===== src/rtl/serial_feeder_pkg.sv =====
// serial_feeder_pkg: shared types and constants for the serial bit feeder.
// Optional feature macro used by the feeder top: SERIAL_FEEDER_PAUSE_EN.
package serial_feeder_pkg;

    localparam int FEEDER_DEFAULT_WIDTH = 20;

    typedef enum logic [0:0] {
        IDLE  = 1'b0,
        SHIFT = 1'b1
    } feeder_state_t;

endpackage


===== src/rtl/serial_feeder_cnt.sv =====
// serial_feeder_cnt: modulo-WIDTH bit counter for the feeder.
// clr has priority over en; term flags the final bit position (WIDTH-1).
module serial_feeder_cnt
    import serial_feeder_pkg::*;
#(
    parameter int WIDTH = FEEDER_DEFAULT_WIDTH,
    parameter int CNT_W = $clog2(WIDTH)
) (
    input  logic clk,
    input  logic rst,
    input  logic clr,
    input  logic en,
    output logic term
);

    localparam logic [CNT_W-1:0] LAST_VAL = CNT_W'(WIDTH - 1);

    logic [CNT_W-1:0] cnt;

    assign term = (cnt == LAST_VAL);

    // Count advancing bits, wrapping to 0 after the last position.
    always_ff @(posedge clk or negedge rst) begin
        if (!rst) begin
            cnt <= '0;
        end else if (clr) begin
            cnt <= '0;
        end else if (en) begin
            cnt <= term ? '0 : cnt + 1'b1;
        end
    end

endmodule


===== src/rtl/serial_bit_feeder.sv =====
// serial_bit_feeder: accepts a WIDTH-bit word and sends it LSB-first on x,
// one bit per clock, streaming consecutive words with no idle gap.
// Optional macro SERIAL_FEEDER_PAUSE_EN adds a pause input that freezes shifting.
//
// Handshake: a word transfers on a rising edge where load_valid and
// load_ready are both high. load_ready depends only on registered state
// (and pause when enabled), never on load_valid. A source that sees
// load_ready low must hold load_valid and load_data steady until accepted.
module serial_bit_feeder
    import serial_feeder_pkg::*;
#(
    parameter int WIDTH = FEEDER_DEFAULT_WIDTH,
    parameter int CNT_W = $clog2(WIDTH)
) (
    input  logic             clk,
    input  logic             rst,
    input  logic [WIDTH-1:0] load_data,
    input  logic             load_valid,
`ifdef SERIAL_FEEDER_PAUSE_EN
    input  logic             pause,
`endif
    output logic             load_ready,
    output logic             x,
    output logic             x_valid,
    output logic             done,
    output logic             busy
);

    feeder_state_t    state;
    logic [WIDTH-1:0] shreg;
    logic             paused;
    logic             advance;
    logic             last;
    logic             term;
    logic             transfer;

`ifdef SERIAL_FEEDER_PAUSE_EN
    assign paused = pause;
`else
    assign paused = 1'b0;
`endif

    assign advance    = (state == SHIFT) && !paused;
    assign last       = advance && term;
    assign load_ready = (state == IDLE) || last;
    assign transfer   = load_valid && load_ready;

    assign x       = shreg[0];
    assign x_valid = advance;
    assign done    = last;
    assign busy    = (state == SHIFT);

    // A fresh word always restarts the count; otherwise the counter wraps
    // to 0 by itself on the last bit.
    serial_feeder_cnt #(
        .WIDTH (WIDTH),
        .CNT_W (CNT_W)
    ) u_cnt (
        .clk  (clk),
        .rst  (rst),
        .clr  (transfer),
        .en   (advance),
        .term (term)
    );

    // State and shift register: load on transfer, drain to IDLE after the
    // last bit, otherwise shift right with zero fill while advancing.
    always_ff @(posedge clk or negedge rst) begin
        if (!rst) begin
            state <= IDLE;
            shreg <= '0;
        end else if (transfer) begin
            state <= SHIFT;
            shreg <= load_data;
        end else if (last) begin
            state <= IDLE;
            shreg <= '0;
        end else if (advance) begin
            shreg <= {1'b0, shreg[WIDTH-1:1]};
        end
    end

endmodule


===== config.mk =====
export PLATFORM = asap7
export DESIGN_NAME = serial_bit_feeder
export DESIGN_NICKNAME = d
export VERILOG_FILES = /design/src/rtl/serial_feeder_pkg.sv /design/src/rtl/serial_feeder_cnt.sv /design/src/rtl/serial_bit_feeder.sv
export SDC_FILE = /design/constraint.sdc
export NUM_CORES = 1
export LEC_CHECK = 0
export ABC_CLOCK_PERIOD_IN_PS = 580
export BUFFER_PORTS_ARGS = -buffer_cell BUFx2_ASAP7_75t_R
export CAP_MARGIN = 20
export CORE_MARGIN = 2
export CORE_UTILIZATION = 55
export CORNER = TC
export DETAILED_ROUTE_END_ITERATION = 8
export HOLD_SLACK_MARGIN = 6.0
export PLACE_DENSITY = 0.84
export SYNTH_ARGS = -nofsm -noshare
export SYNTH_HDL_FRONTEND = slang
export SYNTH_SLANG_ARGS = --single-unit

===== constraint.sdc =====
# times in ps, capacitances in fF
create_clock -name clk -period 580 [get_ports clk]
set_input_delay 116 -clock clk [delete_from_list [all_inputs] [get_ports clk]]
set_output_delay 116 -clock clk [all_outputs]
set_load 0.5 [all_outputs]

==> results of run 1 <==
==> area by class of cell <==
cell class / count / area, µm²
Fill cell: 180 / 11.58
Timing Repair Buffer: 27 / 1.968
Clock buffer: 4 / 0.3937
Tap cell: 44 / 1.283
Sequential cell: 26 / 9.856
Tie cell: 26 / 1.137
Multi-Input combinational cell: 67 / 8.617
Inverter: 25 / 1.094
==> worst paths after layout <==
path                         startpoint  cells after the start  slack [ps]    endpoint
min in group asynchronous           rst                      1          74    shreg[6]
hold reg to reg                shreg[5]                      2          67    shreg[4]
hold / removal                 shreg[5]                      2          67    shreg[4]
max in group asynchronous           rst                      1         477        busy
setup reg to reg           u_cnt.cnt[0]                      4         292    shreg[9]
setup / recovery           u_cnt.cnt[0]                      5         146  load_ready
==> per-layer routing <==
layer,track usage [%],up-vias
M1,-,535
M2,10.29,779
M3,8.834,124
M4,1.771,20
M5,2.363,0
M6,0,0
M7,0,-
==> placed cells by master (no fill, tap or decap), drive strengths merged, types with 2 or more instances in the layout <==
master     Yosys  layout
OAI21          4       4
AO22          19      19
BUF           10      31
INV           25      25
AND2           5       5
NAND2          3       3
AO21           2       2
NOR2           3       3
AND4           2       2
DFFASRHQN     26      26
OR3            2       2
AO221         20      20
XNOR2          2       2
TIEHI          1      26
==> power by group through the flow <==
stage                     Clock, mW  Combinational, mW  Sequential, mW
after floorplan                   0             0.0686          0.0816
after global placement            0             0.0674          0.0875
after detailed placement          0             0.0690          0.0885
after CTS                    0.0270             0.0697          0.0866
after global routing         0.0287             0.0730          0.0876
final                        0.0265             0.0696          0.0864
==> kinds of logic after synthesis <==
kind of cell | after synthesis | synth area share, %
AND/OR/NAND/NOR | 17 | 8.074
other | 1 | 0.2125
flip-flops | 26 | 47.88
AO/OA/AOI/OAI | 48 | 32.22
XOR/XNOR | 2 | 1.558
buffers and inverters | 35 | 10.06
==> per-stage QoR <==
step,hold slack [ps],cells,total power [mW]
floorplan,71.00,154,0.1502
global placement,73.89,215,0.1549
detailed placement,75.46,215,0.1575
CTS,69.08,219,0.1834
global route,70.88,219,0.1893
finish,67.41,219,0.1825
==> registers in the layout (all words and copies together), names as in the netlist <==
name / flops
busy: 1
shreg: 20
u_cnt.cnt: 5
==> worst register-to-register path: cells and delay by family, from the launching register on <==
kind             cells  stage delay [ps]
flip-flops           1               93
AND/OR/NAND/NOR      3              120
AO/OA/AOI/OAI        1               59
==> flow_metrics.env, run 1 <==
export IMPL_topRoutingLayerUsed="M5"
export IMPL_leakage_nw=14.96
export IMPL_fmax_mhz=2304
export IMPL_p_seq_share_pct=47.3
export IMPL_rows=22
export IMPL_cts_buffer_depth=2
export IMPL_outcome="completed"
export IMPL_crit_arrival_ps=318
export IMPL_synthMostInstantiatedCell="DFFASRHQNx1"
export IMPL_nets=199
export IMPL_critical_path_class="flop to output pin"
export IMPL_synth_area_um2=20.59
export IMPL_core_area_um2=35.93
export IMPL_min_period_over_period_pct=74.82
export IMPL_grt_first_pass_wirelength_um=634
export IMPL_cts_sinks=26
export IMPL_yosysWarnings=1
export IMPL_wl_m4_um=45
export IMPL_power_switching_share_pct=34.78
export IMPL_tns_ps=0
export IMPL_die_h_um=10.12
export IMPL_p_int_mw=0.1190
export IMPL_dieArea_um2=102.4
export IMPL_maxSlewViolCount=0
export IMPL_combPwrFrac_pct=38.1
export IMPL_place_ws_ps=210.0
export IMPL_postLayoutCoreUtil_pct=67.78
export IMPL_postCtsHoldBufs=0
export IMPL_drc=0
export IMPL_seq_area_frac_synth_pct=47.88
export IMPL_p_switching_mw=0.06349
export IMPL_critical_path_cell_chain="NOR2x2, AND4x2, NOR2x1, INVx1, BUFx2"
export IMPL_wl_um=392
export IMPL_cp_required_ps=464
export IMPL_cp_slowest_cell="DFFASRHQNx1"
export IMPL_synth_top_area_share_pct=47.88
export IMPL_synth_top_area_cell="DFFASRHQNx1"
export IMPL_grt_max_degree=27
export IMPL_worst_pin_slew_ps=128.8
export IMPL_drv_cap=0
export IMPL_fin_skew_ps=5.446
export IMPL_gp_congestion=0.5008
export IMPL_firstDrtPassIters=4
export IMPL_layout_drive_gt1_share_pct=29.14
export IMPL_cts_setup_buffers=0
export IMPL_setup_viol=0
export IMPL_synthTopCellsByArea="DFFASRHQNx1 (48%), AO22x1 (12%), AO221x2 (7.8%)"
export IMPL_cpPeakStageDelay_ps=95
export IMPL_rsz0062_at_grt="false"
export IMPL_clockRootBuffer="BUFx2"
export IMPL_synth_seq_cells=26
export IMPL_dp_hpwl_um=291.1
export IMPL_synth_distinct_cells=25
export IMPL_start_util_pct=57.31
export IMPL_critPathMaxFanout=21
export IMPL_synth_flop_cell="DFFASRHQNx1"
export IMPL_cp_start_kind="flop"
export IMPL_antenna_cells=0
export IMPL_clock_latency_ps=51
export IMPL_hp_class="flop to flop"
export IMPL_hold_violations=0
export IMPL_place_area_um2=23.95
export IMPL_crit_buf_inv=2
export IMPL_viasPerCell=6.658
export IMPL_end_kind="output pin"
export IMPL_clkPwrFrac_pct=14.5
export IMPL_p_per_area_nw_per_um2=7496
export IMPL_portBuffers=27
export IMPL_wl_m3_um=185
export IMPL_avgSynthCellArea_um2=0.1596
export IMPL_grt_pass1_vias=1376
export IMPL_vias=1458
export IMPL_postLayoutSetupSlackWorst_ps=146.0
export IMPL_path_clk_slew_ps=43
export IMPL_max_slew_margin_rel_pct=59.74
export IMPL_io_pins=28
export IMPL_synthTopCellsByCount="DFFASRHQNx1 (26), INVx1 (25), AO22x1 (19)"
export IMPL_m2_length_um=134
export IMPL_design_area_um2=24.35
export IMPL_syn_to_final_growth_pct=18.27
export IMPL_die_w_um=10.12
export IMPL_numCtsBuffers=3
export IMPL_cts_tree="done"
export IMPL_timing_final_crit_period_ps=434.0
export IMPL_cp_top_family="simple AND/OR/NAND/NOR gates"
export IMPL_cts_resized=0
export IMPL_vdd_drop_max_v=0.002134
export IMPL_async_flop_share_pct=100.0
export IMPL_grt_use_total_pct=4.737
export IMPL_htree_levels=1
export IMPL_gr_total_overflow=0
export IMPL_routedWlPerCell_um=1.790
export IMPL_ant_nets=0
export IMPL_drt_iter0_drc=100
export IMPL_syn_inst=129
Note: power is estimated with default switching activity, not from simulation.
==> run 2, diff against run 1 <==
--- a/config.mk
+++ b/config.mk
@@ -5,7 +5,7 @@
 export SDC_FILE = /design/constraint.sdc
 export NUM_CORES = 1
 export LEC_CHECK = 0
-export ABC_CLOCK_PERIOD_IN_PS = 580
+export ABC_CLOCK_PERIOD_IN_PS = 400
 export BUFFER_PORTS_ARGS = -buffer_cell BUFx2_ASAP7_75t_R
 export CAP_MARGIN = 20
 export CORE_MARGIN = 2
==> constraint.sdc (replaced) <==
# times in ps, capacitances in fF
create_clock -name clk -period 400 [get_ports clk]
set_input_delay 80 -clock clk [delete_from_list [all_inputs] [get_ports clk]]
set_output_delay 80 -clock clk [all_outputs]
set_load 0.5 [all_outputs]
==> run 2 against run 1 <==
  * Combinational power rose by 48%
  * Worst hold slack got worse by 31 ps
  * Via count rose by 3.1%
  * Utilization rose by 0.20 points
  * Sequential power rose by 44%
  * Highest routed layer unchanged
==> flow_metrics.env, run 2 (synthesis results as in run 1) <==
export IMPL_cts_buffer_depth=2
export IMPL_multiInputGateArea_um2=8.617
export IMPL_cts_setup_buffers=0
export IMPL_hp_class="input port to asynchronous set/reset pin"
export IMPL_grt_pass1_vias=1350
export IMPL_clock_latency_ps=52
export IMPL_gr_usage_m3_pct=8.926
export IMPL_cts_sinks=26
export IMPL_viasPerCell=6.801
export IMPL_dieArea_um2=102.4
export IMPL_maxSlewViolCount=0
export IMPL_max_slew_margin_rel_pct=65.28
export IMPL_cts_tree="done"
export IMPL_rsz0062_at_grt="false"
export IMPL_routedWlPerCell_um=1.756
export IMPL_clockRootBuffer="BUFx2"
export IMPL_cp_required_ps=320
export IMPL_outcome="completed"
export IMPL_vias=1503
export IMPL_cp_start_kind="flop"
export IMPL_grt_first_pass_wirelength_um=632
export IMPL_numCtsBuffers=3
export IMPL_crit_arrival_ps=265
export IMPL_critPathMaxFanout=6
export IMPL_register_area_um2=9.856
export IMPL_portBuffers=27
export IMPL_io_pins=28
export IMPL_critical_path_class="flop to output pin"
export IMPL_largest_reg_flops=20
export IMPL_core_area_um2=35.93
export IMPL_drc=0
export IMPL_timing_final_crit_period_ps=344.5
export IMPL_min_period_over_period_pct=86.14
export IMPL_tns_ps=0
export IMPL_place_ws_ps=120.1
export IMPL_wl_um=388
export IMPL_ff2ff_path_depth=5
export IMPL_die_w_um=10.12
export IMPL_grt_use_total_pct=4.744
export IMPL_gr_total_overflow=0
export IMPL_worst_pin_slew_ps=111.1
export IMPL_regToRegSetupSlack_ps=139
export IMPL_regToRegEndpoint="shreg[9]"
export IMPL_antenna_cells=0
export IMPL_final_cell_mix="BUFx2 (30), DFFASRHQNx1 (26), TIEHIx1 (26), INVx1 (25), AO22x1 (19)"
export IMPL_hold_violations=0
export IMPL_fmax_mhz=2902
export IMPL_vdd_drop_max_v=0.003411
export IMPL_cts_resized=0
export IMPL_start_util_pct=57.31
export IMPL_top_register="shreg"
export IMPL_ant_nets=0
export IMPL_dp_hpwl_um=288
export IMPL_end_kind="output pin"
export IMPL_grt_max_degree=27
export IMPL_setup_viol=0
export IMPL_grt_busiest_layer="M2"
export IMPL_syn_to_final_growth_pct=18.63
export IMPL_layout_commonest_cell="BUFx2"
export IMPL_fin_skew_ps=5.722
export IMPL_nets=201
export IMPL_drv_cap=0
export IMPL_use_m2_pct=10.35
export IMPL_die_h_um=10.12
export IMPL_gp_congestion=0.5091
export IMPL_layout_drive_gt1_share_pct=29.94
export IMPL_leakage_nw=15.18
export IMPL_postCtsHoldBufs=0
export IMPL_htree_levels=1
export IMPL_firstDrtPassIters=4
export IMPL_r2r_start="u_cnt.cnt[0]"
export IMPL_drt_iter0_drc=96
export IMPL_rows=22
export IMPL_postLayoutSetupSlackWorst_ps=55.46
export IMPL_nFillCells=180
export IMPL_path_clk_slew_ps=46
export IMPL_grtUsagem4_pct=1.812
export IMPL_p_per_area_nw_per_um2=10640
run 2: per-stage QoR:
stage | instances | cell area [µm²] | power, mW | util, % | hold WS [ps]
CTS | 221 | 24.42 | 0.2597 | 67.98 | 39.32
finish | 221 | 24.42 | 0.2599 | 67.98 | 36.48
detailed placement | 217 | 24.13 | 0.2289 | 67.17 | 74.82
global placement | 217 | 24.13 | 0.2260 | 67.17 | 73.74
global route | 221 | 24.42 | 0.2694 | 67.98 | 38.01
floorplan | 154 | 21.68 | 0.2178 | - | 58.84
run 2: how the worst max path moves through the flow:
stage	slack [ps]	end	from	cells past startpoint
2_1_floorplan	127	load_ready	u_cnt.cnt[1]	5
3_3_place_gp	123	load_ready	u_cnt.cnt[0]	5
3_5_place_dp	120	load_ready	u_cnt.cnt[0]	5
5_1_grt	47	load_ready	u_cnt.cnt[0]	5
4_1_cts	55	load_ready	u_cnt.cnt[0]	5
6_report	55	load_ready	u_cnt.cnt[0]	5
run 2: layout make-up:
type / instances / share of cell area, %
Tie cell: 26 / 4.657
Sequential cell: 26 / 40.36
Timing Repair Buffer: 29 / 8.776
Tap cell: 44 / 5.254
Inverter: 25 / 4.478
Multi-Input combinational cell: 67 / 35.28
Clock buffer: 3 / 0.8955
Clock inverter: 1 / 0.2985
run 2: routing by layer:
metal | wire length [µm] | part of all wire (%)
M7 | 0 | 0
M6 | 0 | 0
M5 | 23 | 5.9
M4 | 41 | 11
M3 | 188 | 48
M2 | 134 | 35
run 2: worst max-delay path, stage by stage (launching register included):
cell and delay, ps:
DFFASRHQNx1 95, NOR2x2 26, AND4x2 46, NOR2x1 16
INVx1 11, BUFx2 18
run 2: power breakdown:
part	total [mW]	leakage (nW)	switching, mW	internal [mW]
logic	0.103	10.8	0.0494	0.0538
registers	0.124	4.06	0.0201	0.104
clock network	0.0326	0.281	0.0237	0.00890
